[config.mk]
export PLATFORM = ihp-sg13g2
export DESIGN_NAME = stat_reporter_flat
export DESIGN_NICKNAME = d
export VERILOG_FILES = /design/src/rtl/stat_reporter_pkg.sv /design/src/rtl/stat_reporter_if.sv /design/src/rtl/stat_byte_mux.sv /design/src/rtl/stat_reporter.sv /design/src/flat_wrapper.sv
export SDC_FILE = /design/constraint.sdc
export NUM_CORES = 1
export LEC_CHECK = 0
export BUFFER_PORTS_ARGS = -buffer_cell sg13g2_buf_2
export CAP_MARGIN = 40
export CORE_ASPECT_RATIO = 1.5
export CORE_MARGIN = 20
export CORE_UTILIZATION = 60
export CTS_CLUSTER_SIZE = 6
export DETAILED_ROUTE_END_ITERATION = 10
export GPL_TIMING_DRIVEN = 0
export PLACE_DENSITY_LB_ADDON = 0.3
export SYNTH_ARGS = -nofsm -noshare
export SYNTH_HDL_FRONTEND = slang
export SYNTH_SLANG_ARGS = --single-unit
[constraint.sdc]
create_clock -name clk_dut -period 2.4 [get_ports clk_dut]
set_input_delay 0.48 -clock clk_dut [delete_from_list [all_inputs] [get_ports clk_dut]]
set_output_delay 0.48 -clock clk_dut [all_outputs]
set_load 0.01 [all_outputs]
[src/rtl/stat_reporter_pkg.sv]
// rtl/stat_reporter_pkg.sv - shared types and frame layout constants for stat_reporter
package stat_reporter_pkg;

    typedef enum logic [2:0] {
        IDLE = 3'd0,
        SNAP = 3'd1,
        HDR  = 3'd2,
        DATA = 3'd3,
        CSUM = 3'd4
    } state_t;

    localparam int NUM_WORDS        = 5;
    localparam int BYTES_PER_WORD   = 4;
    localparam int FRAME_DATA_BYTES = NUM_WORDS * BYTES_PER_WORD;
    localparam int SNAP_W           = NUM_WORDS * BYTES_PER_WORD * 8;

    // Word slots inside the snapshot; slot 0 is transmitted first.
    localparam int WORD_DATA_CTR  = 0;
    localparam int WORD_ERROR_CTR = 1;
    localparam int WORD_DUT_DELAY = 2;
    localparam int WORD_MAXACC    = 3;
    localparam int WORD_MINACC    = 4;

    localparam logic [4:0] LAST_BYTE_IDX = 5'(FRAME_DATA_BYTES - 1);

endpackage

[src/rtl/stat_reporter_if.sv]
// rtl/stat_reporter_if.sv - byte stream link from stat_reporter to the host/UART side
interface stat_reporter_if;
    logic [7:0] o_tx_data;
    logic       o_tx_valid;
    logic       i_tx_ready;

    modport master (
        output o_tx_data,
        output o_tx_valid,
        input  i_tx_ready
    );

    modport slave (
        input  o_tx_data,
        input  o_tx_valid,
        output i_tx_ready
    );
endinterface

[src/rtl/stat_byte_mux.sv]
// rtl/stat_byte_mux.sv - picks payload byte 0..19 out of the 160-bit snapshot
module stat_byte_mux
    import stat_reporter_pkg::*;
(
    input  logic [SNAP_W-1:0] snapshot,
    input  logic [4:0]        byte_idx,
    output logic [7:0]        byte_out
);

    // Byte k sits at bits [8k+7:8k]; indices past the payload read as zero.
    always_comb begin
        byte_out = 8'h00;
        if (byte_idx < 5'(FRAME_DATA_BYTES)) begin
            byte_out = snapshot[{byte_idx, 3'b000} +: 8];
        end
    end

endmodule

[src/rtl/stat_reporter.sv]
// rtl/stat_reporter.sv - snapshots five result counters and streams them as a 22-byte frame; STAT_REPORTER_PERIODIC_EN adds an auto-trigger timer
module stat_reporter
    import stat_reporter_pkg::*;
#(
    parameter logic [7:0] HEADER = 8'hA5
`ifdef STAT_REPORTER_PERIODIC_EN
    ,
    parameter int unsigned PERIOD = 1000000
`endif
) (
    input  logic            clk_dut,
    input  logic            reset,
    input  logic            i_trigger,
    input  logic [31:0]     i_data_ctr,
    input  logic [31:0]     i_error_ctr,
    input  logic [31:0]     i_dut_delay,
    input  logic [31:0]     i_maxacc,
    input  logic [31:0]     i_minacc,
    stat_reporter_if.master tx,
    output logic            o_busy,
    output logic            o_overrun,
    output logic [15:0]     o_frame_ctr
);

    state_t              state;
    logic                pending;
    logic [7:0]          checksum;
    logic [4:0]          byte_idx;
    logic [SNAP_W-1:0]   snapshot;
    logic [4:0]          mux_idx;
    logic [7:0]          mux_byte;
    logic                trig;
    logic                xfer;

    assign xfer   = tx.o_tx_valid & tx.i_tx_ready;
    assign o_busy = (state != IDLE);

`ifdef STAT_REPORTER_PERIODIC_EN
    localparam logic [31:0] PERIOD_LAST = 32'(PERIOD - 1);

    logic [31:0] interval_ctr;
    logic        auto_trig;

    // Free-running interval timer; wraps on the last count of each period.
    always_ff @(posedge clk_dut or negedge reset) begin
        if (!reset) begin
            interval_ctr <= 32'd0;
        end else if (interval_ctr == PERIOD_LAST) begin
            interval_ctr <= 32'd0;
        end else begin
            interval_ctr <= interval_ctr + 32'd1;
        end
    end

    assign auto_trig = (interval_ctr == PERIOD_LAST);
    assign trig      = i_trigger | auto_trig;
`else
    assign trig = i_trigger;
`endif

    // The byte loaded on a transfer is the one after the byte now on the link.
    assign mux_idx = (state == DATA) ? 5'(byte_idx + 5'd1) : 5'd0;

    stat_byte_mux u_byte_mux (
        .snapshot (snapshot),
        .byte_idx (mux_idx),
        .byte_out (mux_byte)
    );

    // Frame sequencer: snapshot, header, payload, checksum, plus trigger bookkeeping.
    always_ff @(posedge clk_dut or negedge reset) begin
        if (!reset) begin
            state         <= IDLE;
            pending       <= 1'b0;
            checksum      <= 8'h00;
            byte_idx      <= 5'd0;
            snapshot      <= '0;
            tx.o_tx_valid <= 1'b0;
            tx.o_tx_data  <= 8'h00;
            o_overrun     <= 1'b0;
            o_frame_ctr   <= 16'd0;
        end else begin
            case (state)
                IDLE: begin
                    if (trig || pending) begin
                        state   <= SNAP;
                        pending <= 1'b0;
                    end
                end
                SNAP: begin
                    snapshot[WORD_DATA_CTR*32  +: 32] <= i_data_ctr;
                    snapshot[WORD_ERROR_CTR*32 +: 32] <= i_error_ctr;
                    snapshot[WORD_DUT_DELAY*32 +: 32] <= i_dut_delay;
                    snapshot[WORD_MAXACC*32    +: 32] <= i_maxacc;
                    snapshot[WORD_MINACC*32    +: 32] <= i_minacc;
                    tx.o_tx_valid <= 1'b1;
                    tx.o_tx_data  <= HEADER;
                    state         <= HDR;
                end
                HDR: begin
                    if (xfer) begin
                        checksum     <= HEADER;
                        byte_idx     <= 5'd0;
                        tx.o_tx_data <= mux_byte;
                        state        <= DATA;
                    end
                end
                DATA: begin
                    if (xfer) begin
                        checksum <= checksum ^ tx.o_tx_data;
                        if (byte_idx == LAST_BYTE_IDX) begin
                            tx.o_tx_data <= checksum ^ tx.o_tx_data;
                            state        <= CSUM;
                        end else begin
                            byte_idx     <= 5'(byte_idx + 5'd1);
                            tx.o_tx_data <= mux_byte;
                        end
                    end
                end
                CSUM: begin
                    if (xfer) begin
                        tx.o_tx_valid <= 1'b0;
                        tx.o_tx_data  <= 8'h00;
                        o_frame_ctr   <= o_frame_ctr + 16'd1;
                        state         <= IDLE;
                    end
                end
                default: state <= IDLE;
            endcase

            // A trigger while a frame is in flight queues one frame; a second one is lost.
            if (trig && (state != IDLE)) begin
                if (!pending) begin
                    pending <= 1'b1;
                end else begin
                    o_overrun <= 1'b1;
                end
            end
        end
    end

endmodule

[src/flat_wrapper.sv]
// flat-port wrapper written by rule: the top's interface ports become plain ports
module stat_reporter_flat import stat_reporter_pkg::*;
#(
    parameter logic [7:0] HEADER = 8'hA5

)
  (clk_dut, reset, i_trigger, i_data_ctr, i_error_ctr, i_dut_delay, i_maxacc, i_minacc, o_busy, o_overrun, o_frame_ctr, tx_o_tx_data, tx_o_tx_valid, tx_i_tx_ready);
  stat_reporter_if tx_i ();
  input  logic clk_dut;
  input  logic reset;
  input  logic i_trigger;
  input  logic [31:0] i_data_ctr;
  input  logic [31:0] i_error_ctr;
  input  logic [31:0] i_dut_delay;
  input  logic [31:0] i_maxacc;
  input  logic [31:0] i_minacc;
  output logic o_busy;
  output logic o_overrun;
  output logic [15:0] o_frame_ctr;
  output wire logic [$bits(tx_i.o_tx_data)-1:0] tx_o_tx_data;
  output wire logic [$bits(tx_i.o_tx_valid)-1:0] tx_o_tx_valid;
  input wire logic [$bits(tx_i.i_tx_ready)-1:0] tx_i_tx_ready;
  assign tx_o_tx_data = tx_i.o_tx_data;
  assign tx_o_tx_valid = tx_i.o_tx_valid;
  assign tx_i.i_tx_ready = tx_i_tx_ready;
  stat_reporter #(.HEADER(HEADER)) u_core (.clk_dut(clk_dut), .reset(reset), .i_trigger(i_trigger), .i_data_ctr(i_data_ctr), .i_error_ctr(i_error_ctr), .i_dut_delay(i_dut_delay), .i_maxacc(i_maxacc), .i_minacc(i_minacc), .tx(tx_i), .o_busy(o_busy), .o_overrun(o_overrun), .o_frame_ctr(o_frame_ctr));
endmodule
==> results of run 1 <==
-- path summary, 6_finish.rpt --
check / from / to / cells after the start
max in group asynchronous: reset / u_core.snapshot[86] / 6
worst max register to register: u_core.state[2] / u_core.tx.o_tx_data[4] / 12
worst min register to register: u_core.o_overrun / u_core.o_overrun / 1
worst min-delay path: u_core.o_overrun / u_core.o_overrun / 1
worst max-delay path: u_core.state[2] / u_core.tx.o_tx_data[4] / 12
min in group asynchronous: reset / u_core.snapshot[99] / 3
-- layout make-up --
class | count | area, um2
Fill cell | 1133 | 7030
Inverter | 22 | 122
Multi-Input combinational cell | 535 | 7230
Clock inverter | 1 | 5.44
Clock buffer | 49 | 2030
Buffer | 59 | 457
Timing Repair Buffer | 272 | 2330
Sequential cell | 203 | 9940
-- metrics by stage --
step	setup TNS, ps	worst slack (ps)	utilization [%]	total power, mW	cell area, um2
floorplan	0	705	-	8.82	17800
global placement	-136390	-742	66.8	9.82	19500
detailed placement	-139	-139	68.9	9.99	20100
finish	0	150	75.9	13.9	22100
global route	0	60.2	75.9	14.3	22100
CTS	0	21.1	75.9	13.8	22100
-- cells in the final DEF, fill, tap and decap left out --
cell type / Yosys / routed
o21ai_1: 57 / 57
inv_1: 21 / 22
a22oi_1: 27 / 27
nand3b_1: 2 / 2
a221oi_1: 19 / 19
mux4_1: 16 / 16
xor2_1: 7 / 7
nand3_1: 20 / 20
a21o_1: 14 / 14
buf_1: 54 / 134
and3_1: 1 / 1
and4_1: 1 / 1
nand2b_1: 19 / 19
nand4_1: 8 / 8
or2_1: 3 / 3
dfrbpq_1: 203 / 203
buf_16: 0 / 40
nor2_1: 37 / 37
nor4_2: 2 / 2
buf_4: 1 / 2
xnor2_1: 19 / 19
nor2_2: 1 / 1
nor4_1: 2 / 2
nor2b_1: 8 / 8
buf_8: 1 / 10
inv_2: 1 / 1
or3_2: 1 / 1
nor3_1: 13 / 13
nand2_2: 1 / 1
and2_1: 17 / 17
nand2_1: 42 / 42
mux2_1: 181 / 181
a21oi_1: 17 / 17
buf_2: 3 / 194
-- registers in the layout, indices dropped and copies added, names as in the netlist --
| signal | flops |
|---|---|
| u_core.o_overrun | 1 |
| u_core.state | 3 |
| u_core.snapshot | 160 |
| u_core.tx.o_tx_valid | 1 |
| u_core.pending | 1 |
| u_core.byte_idx | 5 |
| u_core.checksum | 8 |
| u_core.tx.o_tx_data | 8 |
| u_core.o_frame_ctr | 16 |
-- Yosys cell counts (7+ instances only) --
| cell type | n |
|---|---|
| inv_1 | 21 |
| a21o_1 | 14 |
| nor3_1 | 13 |
| xnor2_1 | 19 |
| a221oi_1 | 19 |
| a21oi_1 | 17 |
| buf_1 | 54 |
| nand2_1 | 42 |
| dfrbpq_1 | 203 |
| mux4_1 | 16 |
| xor2_1 | 7 |
| and2_1 | 17 |
| o21ai_1 | 57 |
| mux2_1 | 181 |
| nand3_1 | 20 |
| nor2b_1 | 8 |
| nand2b_1 | 19 |
| a22oi_1 | 27 |
| nor2_1 | 37 |
| nand4_1 | 8 |
-- metal layers --
layer   up-vias  share of wire, %
Metal5        -                 0
Metal4        0               7.7
Metal3      348                42
Metal2     3713                50
Metal1     3779                 -
-- power by group through the flow --
stage | registers, mW | logic, mW | clock network [mW]
finish | 6.97 | 3.08 | 3.82
CTS | 6.97 | 3.05 | 3.82
global placement | 6.98 | 2.84 | 0
detailed placement | 6.99 | 3.01 | 0
global route | 7.07 | 3.31 | 3.95
floorplan | 6.78 | 2.04 | 0
-- timing repair --
| action | 4_1_cts | 5_1_grt |
|---|---|---|
| gates resized for setup | 1 | 2 |
| setup buffers | 0 | 0 |
| endpoints found under the setup margin | 2 | 1 |
-- worst max-delay path: cells and delay by family, from the launching register on --
family | cells | cell delay, ps
buffers and inverters | 7 | 1090
AO/OA/AOI/OAI | 2 | 400
AND/OR/NAND/NOR | 3 | 430
flip-flops | 1 | 180
-- cell families after synthesis --
family,Yosys count
compound gates,134
mux,197
simple gates,178
xor+xnor,26
flops,203
buf+inv,81
==> metrics list, run 1 <==
* Outcome: finished clean
- Number of standard cells in the layout, taps in and fillers out: 1141
- Vias in the first global route: 8129
* Overall overflow remaining after global route: 0
- Clock input transition at the sequential cells of the worst setup and hold paths: 20 ps
* Total global routing track utilization: 12.8%
* Max FO, Critical Path: 8
- The max-fanout violation count is 0.
- Clock share of power: 27.5%
- Routing usage on Metal3: 18.5%
- Gate count after technology mapping: 819
- Synthesized-area fraction occupied by xor and xnor cells: 2.13%
- Dividing the final minimum period by the clock period gives 93.7%.
* GRT Metal2 Usage: 33.4%
* Final-layout worst hold slack: 281 ps
- Crit path required time: 2560 ps
- In the routed design, unresolved DRC markers number 0.
- Core area: 29100 um2
- Fraction of power consumed by sequential logic: 50.2%
* Initial DRT Pass Iterations: 4
- Area fraction in compound gates after synthesis: 7.99%
* Largest family of logic cells by synthesized area: multiplexers
* Metal4 routing resource usage after global routing: 1.48%
- STA classifies the critical path startpoint as a register.
- The first global-routing pass estimated 63500 um of wire.
- 1st-iter DRT viols: 592
* Final-report max-slew violation count: 0
* Effective utilization at floorplan: 60.9%
- For this design, the slowest cell found on the critical path is a221oi_1.
* Max-slew headroom: 82.3%
* Slack of the worst reg-to-reg path: 150 ps
- LEAKAGE: 628 nW
- At the later pin of the worst-skew pair, clock insertion delay measures 300 ps.
- The clock net in this run drives a total of 203 sinks.
* Root buf cell: buf_8
- Metal2 Routed Length: 21900 um
- Fraction of layout cells with a size suffix above 1: 22.1%
* Initial antenna violation count: 0
- Primary FF master, synth: dfrbpq_1
- The most numerous cell type found on the critical path is buf_2.
- Type of destination of the critical path: register
- The synthesized design contains 203 register bits.
* Total CTS buffers: 43
- Most heavily used metal layer in global routing: Metal2
- Number of hold-slack violations in the final timing report: 0
- Setup violations remaining at the end of the flow were counted as 0.
* FMAX: 445 MHz
- The signal on the critical path passes through buf_8 -> nand3b_1 -> buf_1 -> nor2_1 -> buf_2 -> buf_2 -> buf_4 -> buf_1 -> buf_2 -> nand4_1 -> a221oi_1 -> a21oi_1.
* Vias per std cell: 6.87
- Post-layout nets: 1300
* Inst Count DP: 1091
* Die boundary width: 180 um
- Power density relative to cell area: 628 nW/um2
- Of the synthesized area, sequential elements account for 56.0%.
- Detailed-route wire length per cell: 38.1 um
* I/O Buffers: 190
* Post-synthesis area per instance: 21.7 um2
- Combinational cells account for 22.2% of the total power.
- After clock tree synthesis, the flow added hold-fix buffers numbering 0.
- Area enclosed by the die boundary: 45200 um2
* Total number of yosys warnings: 1
- Distinct cell type count of the synthesized netlist: 33
- Pin count of the biggest net entering global routing: 9
- Setup repair after global routing left no endpoint under its margin.
- After synthesis, the share of cell area in mux cells is 21.9%.
- Across the placement rows, the number of tap cells is 0.
- Switching share of power: 22.9%
- Power dissipated by switching net loads: 3.18 mW
- Routed length on Metal4: 3340 um
- STA puts the critical path data arrival time at 2410 ps.
- The repair_antennas step left the layout with diodes totalling 0.
- The synthesized design devotes to its leading area cell type 56.0% of total area.
- Number of antenna-violating nets in the routed design: 0
* Standard-cell row count: 55
- Once detailed placement completed, the half-perimeter wirelength came to 33900 um.
- Worst setup path class: reg2reg
- Cell-internal power: 10.7 mW
- Worst Clk Skew: 8.78 ps
- The H-tree was split into 3 levels.
- For the pin with the worst max-slew slack, the measured transition is 445 ps.
- On the worst path, the slowest cell contributes a delay of 290 ps.
* Max-Cap Viols: 0
* Synthesized-area fraction occupied by and/or/nand/nor cells: 8.68%
- dfrbpq_1 takes more of the synthesized area than any other cell.
- Post-synth net total: 983
- Classification of the worst-slack hold path: reg2reg
- In this run the vertical extent of the chip is 251 um.
- TritonCTS clock tree: done
- At the end of routability-driven placement, the weighted congestion stood at 0.578.
- The routed layout has 7840 vias.
* Area of the mapped netlist: 17800 um2
- Buffer depth of the longest clock path: 3
- Final Routed Wirelength: 43400 um
- Tmin final: 2250 ps
* Routed wl Metal3: 18200 um
- During I/O placement, the number of pins put on the boundary was 191.
- Worst vdd ir: 0.00838 V
* Synth-to-layout area growth: 24.6%
- Ranked by total cell area, the synthesized netlist is headed by dfrbpq_1 (56%), mux2_1 (18%), mux4_1 (3.4%).
No activity file was read; power rests on OpenSTA's default activity.
==> run 2, diff against run 1 <==
- CTS_BUF_LIST: not set -> sg13g2_buf_8 sg13g2_buf_16
- SYNTH_HIERARCHICAL: not set -> 1
==> metrics list, run 2 <==
- The TritonCTS clock tree is done (unchanged).
* Max FO, Critical Path: 8 (unchanged)
* Overall overflow remaining after global route: 0 (unchanged)
- Post-synthesis register bit count: 203 (unchanged)
* Max-slew headroom: 84.4% (was 82.3%)
- Hold EP: u_core/o_overrun (was u_core.o_overrun)
* Routed wl Metal3: 16200 um (was 18200 um)
* Die boundary width: 179 um (was 180 um)
* Most frequent cell after synthesis: dfrbpq_1 (unchanged)
- Cell-by-cell trace of the critical path: buf_8 -> buf_2 -> nand3b_1 -> buf_2 -> nor2_2 -> buf_16 -> buf_8 -> buf_16 -> buf_4 -> mux2_1 -> mux4_1 -> a22oi_1 -> o21ai_1 -> inv_1 -> a22oi_1 -> a21oi_2 -> a22oi_1 -> and2_1 (was buf_8 -> nand3b_1 -> buf_1 -> nor2_1 -> buf_2 -> buf_2 -> buf_4 -> buf_1 -> buf_2 -> nand4_1 -> a221oi_1 -> a21oi_1)
- The power per standard cell area was 786 nW/um2 (was 628 nW/um2).
- Metal2 Routed Length: 21500 um (was 21900 um)
- Delay of the slowest cell on the worst path: 230 ps (was 290 ps)
* Max-fanout violation count: 0 (unchanged)
- Standard-cell row count: 54 (was 55)
- The setup total negative slack came to 0 ps (unchanged).
- The count of clock tree sinks was 203 (unchanged).
- The number of cells produced by synthesis was 690 (was 819).
* FF-to-FF path depth: 18 (was 12)
* Initial DRT Pass Iterations: 5 (was 4)
* Worst setup path class: reg2reg (unchanged)
- The total I/O pin count was 191 (unchanged).
- Clock input transition at the sequential cells of the worst setup and hold paths: 20 ps (about the same)
* Synth area leader: dfrbpq_1 (unchanged)
- Most frequent cell on the critical path: a22oi_1 (was buf_2)
- The number of buffers inserted by hold repair at cts is 0 (unchanged).
* Final cycle utilization of the critical path: 94.8% (was 93.7%)
- The main flop type after synthesis is dfrbpq_1 (unchanged).
* Synth-to-layout area growth: 25.2% (was 24.6%)
- The final setup skew came to 8.26 ps (was 8.78 ps).
- Crit path required time: 2580 ps (was 2560 ps)
- Total number of yosys warnings: 5 (was 1)
- The arrival time at the worst endpoint came to 2450 ps (was 2410 ps).
- Vias in the first global route: 7259 (was 8129)
- Inst Count DP: 950 (was 1091)
- The largest family of logic cells by synthesized area was multiplexers (unchanged).
* Final number of setup-violating endpoints: 0 (unchanged)
* Hold Path Origin: u_core/o_overrun (was u_core.o_overrun)
- The xor-xnor portion of the synthesized cell area is 1.67% (was 2.13%).
* Placed Area: 19600 um2 (was 20100 um2)
- Total CTS buffers: 43 (unchanged)
- The number of DRC markers after the initial detailed-route iteration is 433 (was 592).
- The vertical die dimension came to 249 um (was 251 um).
- Via count: 6824 (was 7840)
* Post-synthesis sequential area ratio: 57.1% (was 56.0%)
- The weighted congestion at the end of routability-driven global placement came to 0.588 (was 0.578).
* Post-route core utilization: 77.0% (was 75.9%)
* Routed length on Metal4: 1330 um (was 3340 um)
- Synthesized-area fraction occupied by and/or/nand/nor cells: 5.21% (was 8.68%)
- The fmax came to 439 MHz (was 445 MHz).
* Final-report max-slew violation count: 0 (unchanged)
- Core area: 28300 um2 (was 29100 um2)
- The routed wire length was 39000 um (was 43400 um).
- The via count normalized by instance count was 6.81 (was 6.87).
- Most numerous cell types in the synthesized netlist: dfrbpq_1 (203), mux2_1 (197), mux4_1 (32), o21ai_1 (29) (was dfrbpq_1 (203), mux2_1 (181), o21ai_1 (57), buf_1 (54), nand2_1 (42))
- The inserted tap cell count came to 0 (unchanged).
* Most flop-heavy register: u_core/snapshot (was u_core.snapshot)
- The max-capacitance violation count was 0 (unchanged).
* Sequential Area: 9940 um2 (unchanged)
* Cells on Worst Hold Path: 1 (unchanged)
- Detailed-route wire length per cell: 38.9 um (was 38.1 um)
* WP buf/inv: 8 (was 7)
* Leading cell type in the layout, fill and taps excluded: buf_2 (was dfrbpq_1)
* Post-synthesis area per instance: 25.2 um2 (was 21.7 um2)
- The worst-margin pin slew is 392 ps (was 445 ps).
- The remaining routing DRC violations was 0 (unchanged).
- Area enclosed by the die boundary: 44500 um2 (was 45200 um2)
- Number of hold-slack violations in the final timing report: 0 (unchanged)
- Initial antenna violation count: 0 (unchanged)
- Post-detail-place hpwl: 31400 um (was 33900 um)
- Number of standard cells in the layout, taps in and fillers out: 1002 (was 1141)
- The post-route minimum period is 2280 ps (was 2250 ps).
- Number of antenna-violating nets in the routed design: 0 (unchanged)
- The complex-gate fraction of the synthesized area is 4.25% (was 7.99%).
- Registers with the most flip-flops: u_core/snapshot (160), u_core/o_frame_ctr (16) (was u_core.snapshot (160), u_core.o_frame_ctr (16)).
- The maximum resistive drop on vdd is 0.00945 V (was 0.00838 V).
- Clock latency of the later-clocked register in the worst-skew pair: 290 ps (was 300 ps)
- Multiplexer fraction of the synthesized cell area: 27.5% (was 21.9%)
- Top library cells by usage in the layout, fill and taps aside: buf_2 (214), dfrbpq_1 (203), mux2_1 (197) (was dfrbpq_1 (203), buf_2 (194), mux2_1 (181))
* Flip-flop count of the largest register after layout: 160 (unchanged)
- Total of fill cells in the finished design: 1019 (was 1133)
- Area of the mapped netlist: 17400 um2 (was 17800 um2)
- Pin count of the biggest net entering global routing: 9 (unchanged)
- The area taken by multi-input logic gates was 6750 um2 (was 7230 um2).
- The count of inserted antenna diode cells was 0 (unchanged).
- The cell at the root of the clock tree was buf_8 (unchanged).
* Type of destination of the critical path: register (unchanged)
- Post-layout nets: 1161 (was 1300)
* Slack of the worst reg-to-reg path: 120 ps (was 150 ps)
- Reg-to-reg critical path endpoint: u_core/tx.o_tx_data[5] (was u_core.tx.o_tx_data[4])
- The startpoint of the most critical register-to-register path is u_core/state[1] (was u_core.state[2]).
- Distinct cell type count of the synthesized netlist: 32 (was 33)
* Slowest stage cell, crit path: mux4_1 (was a221oi_1)
- Classification of the worst-slack hold path: reg2reg (unchanged)
- The initial cell density of the core came to 61.5% (was 60.9%).
* Post-synth net total: 854 (was 983)
* Buffer depth of the longest clock path: 3 (unchanged)
- The first-pass GRT wire length is 58000 um (was 63500 um).
* I/O Buffers: 190 (unchanged)
* Proportion of netlist area held by the largest area contributor: 57.1% (was 56.0%)
- Fraction of layout cells with a size suffix above 1: 29.3% (was 22.1%)
- Area contributors post-synth: dfrbpq_1 (57%), mux2_1 (21%), mux4_1 (7.0%) (was dfrbpq_1 (56%), mux2_1 (18%), mux4_1 (3.4%))
* Max H-tree Level: 3 (unchanged)
- Finished layout cell area: 21800 um2 (was 22100 um2)
* Total global routing track utilization: 11.8% (was 12.8%)
- Outcome: finished clean (unchanged).
- LEAKAGE: 623 nW (was 628 nW)
- The category of the worst setup path launch point is a register (unchanged).
- CP delay by family, top: buffers and inverters (unchanged)
-- run 2: timing repair --
item	CTS	global route
hold endpoints to repair	0	0
pin swaps	1	1
gates resized for setup	17	11
setup buffers	0	2
setup endpoints to repair	8	4
-- run 2: cell families (layout without fill, tap and decap cells) --
family	Yosys count	in the layout
AO/OA/AOI/OAI	75	75
XOR/XNOR	20	20
buffers and inverters	62	374
flip-flops	203	203
multiplexers	229	229
AND/OR/NAND/NOR	101	101
-- run 2: metal layers --
metal	GRT usage, %	vias to the layer above	part of all wire [%]
Metal1	-	3339	-
Metal2	31.3	3285	55
Metal3	17.0	200	41
Metal4	0.230	0	3.4
Metal5	0	-	0
-- run 2: cell type report --
cell class	instances	share of cell area (%)
Timing Repair Buffer	262	10.7
Buffer	46	2.97
Clock buffer	49	9.30
Clock inverter	1	0.0250
Sequential cell	203	45.6
Multi-Input combinational cell	425	31.0
Inverter	16	0.400
-- run 2: worst reg2reg max path, stage delays in order, from the launching register on --
cell and delay [ps]:
dfrbpq_1 190, buf_8 80, buf_2 110, nand3b_1 100
buf_2 120, nor2_2 140, buf_16 110, buf_8 90
buf_16 80, buf_4 130, mux2_1 180, mux4_1 230
a22oi_1 110, o21ai_1 70, inv_1 60, a22oi_1 90
a21oi_2 120, a22oi_1 80, and2_1 100
-- run 2: worst max-delay path by stage --
stage	startpoint	depth (start not counted)	end
floorplan	u_core/state[1]	14	u_core/tx.o_tx_data[5]
global placement	reset	1	u_core/snapshot[62]
detailed placement	u_core/state[1]	19	u_core/tx.o_tx_data[2]
CTS	u_core/state[1]	18	u_core/tx.o_tx_data[5]
global route	u_core/state[1]	19	u_core/tx.o_tx_data[2]
finish	u_core/state[1]	18	u_core/tx.o_tx_data[5]
-- run 2: where the power goes --
group	internal (mW)	switching (mW)
registers	6.67	0.598
clock network	2.68	1.12
logic	3.58	2.48
total	12.9	4.20
-- run 2: metrics by stage --
stage | setup WS [ps] | hold WS [ps] | total power [mW]
6_report | 124 | 289 | 17.1
4_1_cts | 13.6 | 295 | 17.0
5_1_grt | -26.3 | 306 | 17.7
3_3_place_gp | -611 | 274 | 12.7
2_1_floorplan | 637 | 274 | 11.4
3_5_place_dp | -774 | 288 | 13.1
==> run 3, diff against run 2 <==
- REMOVE_ABC_BUFFERS: not set -> 1
==> metrics list, run 3 (synthesis results as in run 2) <==
- Outcome: finished clean (unchanged)
- The placement-stage worst setup slack was -684 ps (was -774 ps).
* Final-report max-slew violation count: 0 (unchanged)
- Worst Clk Skew: 10.2 ps (was 8.26 ps)
- Die height: 249 um (unchanged)
- The part of the power in the clock network came to 23.0% (was 22.2%).
* TritonCTS clock tree: done (unchanged)
* Cell-internal power: 12.6 mW (was 12.9 mW)
- The maximum number of pins on one net before global-route repair came to 9 (unchanged).
* Synth-to-layout area growth: 22.8% (was 25.2%)
- Clock input transition at the sequential cells of the worst setup and hold paths: 20 ps (about the same)
- Total power consumption of the routed design: 16.5 mW (was 17.1 mW)
- Final estimated routing congestion in global placement: 0.566 (was 0.588)
* Crit path required time: 2580 ps (about the same)
* Area taken by multi-input logic gates: 6740 um2 (was 6750 um2)
* Root buf cell: buf_8 (unchanged)
- RSZ-0062 raised after global routing: no
* Slowest stage cell, crit path: mux4_1 (unchanged)
- Standard-cell row count: 54 (unchanged)
- Buffer depth of the longest clock path: 3 (unchanged)
- The sort of element at the end of the critical path is a register (unchanged).
* Initial DRT Pass Iterations: 4 (was 5)
* Vias in the first global route: 7030 (was 7259)
- Worst R2R Start: u_core/state[2] (was u_core/state[1])
- Max FO, Critical Path: 8 (unchanged)
* Max H-tree Level: 3 (unchanged)
* Total global routing track utilization: 10.5% (was 11.8%)
- Core area: 28300 um2 (unchanged)
- The routed wire length was 35100 um (was 39000 um).
- The TritonCTS buffer count was 43 (unchanged).
- The worst-margin pin slew is 476 ps (was 392 ps).
* Effective utilization at floorplan: 61.5% (unchanged)
* Die boundary width: 179 um (unchanged)
* Cell-by-cell trace of the critical path: buf_1 -> buf_2 -> nand3b_1 -> buf_2 -> nor2_1 -> buf_2 -> buf_4 -> buf_4 -> mux4_1 -> a22oi_1 -> o21ai_1 -> inv_1 -> a22oi_1 -> a21oi_1 -> a22oi_1 -> and2_1 (was buf_8 -> buf_2 -> nand3b_1 -> buf_2 -> nor2_2 -> buf_16 -> buf_8 -> buf_16 -> buf_4 -> mux2_1 -> mux4_1 -> a22oi_1 -> o21ai_1 -> inv_1 -> a22oi_1 -> a21oi_2 -> a22oi_1 -> and2_1)
- Switching share of power: 23.4% (was 24.5%)
- I/O Buffers: 190 (unchanged)
* WP buf/inv: 7 (was 8)
* Vias per std cell: 6.68 (was 6.81)
* Total of fill cells in the finished design: 1025 (was 1019)
- The via total after detailed routing came to 6517 (was 6824).
- Flip-flop count of the largest register after layout: 160 (unchanged)
- Most flop-heavy register: u_core/snapshot (unchanged)
- CP startpoint kind: register (unchanged)
* Number of antenna-violating nets in the routed design: 0 (unchanged)
- The first-pass GRT wire length was 52800 um (was 58000 um).
- N_taps: 0 (unchanged)
- Sequential Area: 9940 um2 (unchanged)
* Top library cells by usage in the layout, fill and taps aside: dfrbpq_1 (203), buf_2 (197), mux2_1 (197) (was buf_2 (214), dfrbpq_1 (203), mux2_1 (197))
- Finished layout cell area: 21400 um2 (was 21800 um2)
* Post-layout nets: 1135 (was 1161)
- The count of inserted antenna diode cells was 0 (unchanged).
* Hold Path Origin: u_core/o_frame_ctr[15] (was u_core/o_overrun)
- The most common library cell in the layout ignoring fill and taps is dfrbpq_1 (was buf_2).
* Setup slack of the critical path after layout: 167 ps (was 124 ps)
- The HPWL after detailed placement is 27300 um (was 31400 um).
* Power density relative to cell area: 771 nW/um2 (was 786 nW/um2)
* Max-fanout violation count: 0 (unchanged)
* Fraction of power consumed by sequential logic: 44.1% (was 42.4%)
* Final cycle utilization of the critical path: 93.0% (was 94.8%)
- The static leakage was 647 nW (was 623 nW).
* Worst vdd ir: 0.0120 V (was 0.00945 V)
- The max-capacitance violation count came to 0 (unchanged).
- Setup crit start: u_core/state[2] (was u_core/state[1])
* Area enclosed by the die boundary: 44500 um2 (unchanged)
- The placed instance area was 19100 um2 (was 19600 um2).
- CP delay by family, top: buffers and inverters (unchanged)
- The relative max-transition margin is 81.0% (was 84.4%).
* Registers with the most flip-flops: u_core/snapshot (160), u_core/o_frame_ctr (16) (unchanged)
- DR DRC count: 0 (unchanged)
* Fraction of layout cells with a size suffix above 1: 26.9% (was 29.3%)
- 1st-iter DRT viols: 353 (was 433)
- Initial antenna violation count: 0 (unchanged)
* Combinational share of power: 32.9% (was 35.4%)
- The arrival time at the worst endpoint came to 2410 ps (was 2450 ps).
* Final number of setup-violating endpoints: 0 (unchanged)
* Clock latency of the later-clocked register in the worst-skew pair: 290 ps (about the same)
- FMAX: 448 MHz (was 439 MHz)
* Top-Level Pins: 191 (unchanged)
- Clock Sink Count: 203 (unchanged)
- The post-route minimum period is 2230 ps (was 2280 ps).
- Hold-fix buffer count after cts: 0 (unchanged)
- Overall overflow remaining after global route: 0 (unchanged)
- The class of the most critical setup path is reg2reg (unchanged).
* Power dissipated by switching net loads: 3.87 mW (was 4.20 mW)
* Delay of the slowest cell on the worst path: 240 ps (was 230 ps)
- The routed wirelength normalized by instance count was 36.0 um (was 38.9 um).
* Classification of the worst-slack hold path: reg2reg (unchanged)
- Number of hold-slack violations in the final timing report: 0 (unchanged)
==> run 3: final timing paths <==
| path | end | slack (ps) | cells after the start |
|---|---|---|---|
| setup / recovery | u_core/tx.o_tx_data[0] | 170 | 16 |
| hold / removal | u_core/o_frame_ctr[15] | 280 | 1 |
| setup reg to reg | u_core/tx.o_tx_data[0] | 170 | 16 |
| hold reg to reg | u_core/o_frame_ctr[15] | 280 | 1 |
| max in group asynchronous | u_core/byte_idx[0] | 940 | 5 |
| min in group asynchronous | u_core/snapshot[58] | 800 | 3 |
==> run 3: what timing repair did <==
| action | 4_1_cts | 5_1_grt |
|---|---|---|
| pin swaps | 0 | 1 |
| setup buffers | 2 | 2 |
| resized for setup | 22 | 16 |
| endpoints found under the setup margin | 8 | 8 |
==> run 3: layout make-up <==
type                    instances  area share, %
inverters                      16          0.407
repair buffers                282           12.0
flip-flops and latches        203           46.5
multi-input cells             425           31.5
clock buffers                  49           9.48
clock inverters                 1         0.0255
==> run 3: per-stage QoR <==
| stage | cells | setup TNS (ps) | util (%) | hold WS (ps) |
|---|---|---|---|---|
| after CTS | 974 | 0 | 75.0 | 283 |
| after detailed placement | 922 | -2310 | 67.5 | 273 |
| final | 976 | 0 | 75.5 | 277 |
| after global placement | 834 | -595270 | 65.3 | 274 |
| after floorplan | 644 | -314000 | - | 274 |
| after global routing | 976 | 0 | 75.5 | 304 |
==> run 3: per-layer routing <==
metal,share of wire [%],wire length (um),global-route usage [%]
Metal2,55,19500,28.1
Metal3,41,14500,15.2
Metal4,3.3,1160,0.190
Metal5,0,0,0
==> run 3: power groups by stage <==
stage | combinational [mW] | sequential (mW) | clock [mW]
4_1_cts | 5.25 | 7.28 | 3.81
3_3_place_gp | 4.59 | 7.21 | 0
3_5_place_dp | 5.10 | 7.30 | 0
2_1_floorplan | 4.14 | 7.07 | 0
6_report | 5.43 | 7.27 | 3.79
5_1_grt | 5.78 | 7.39 | 3.95
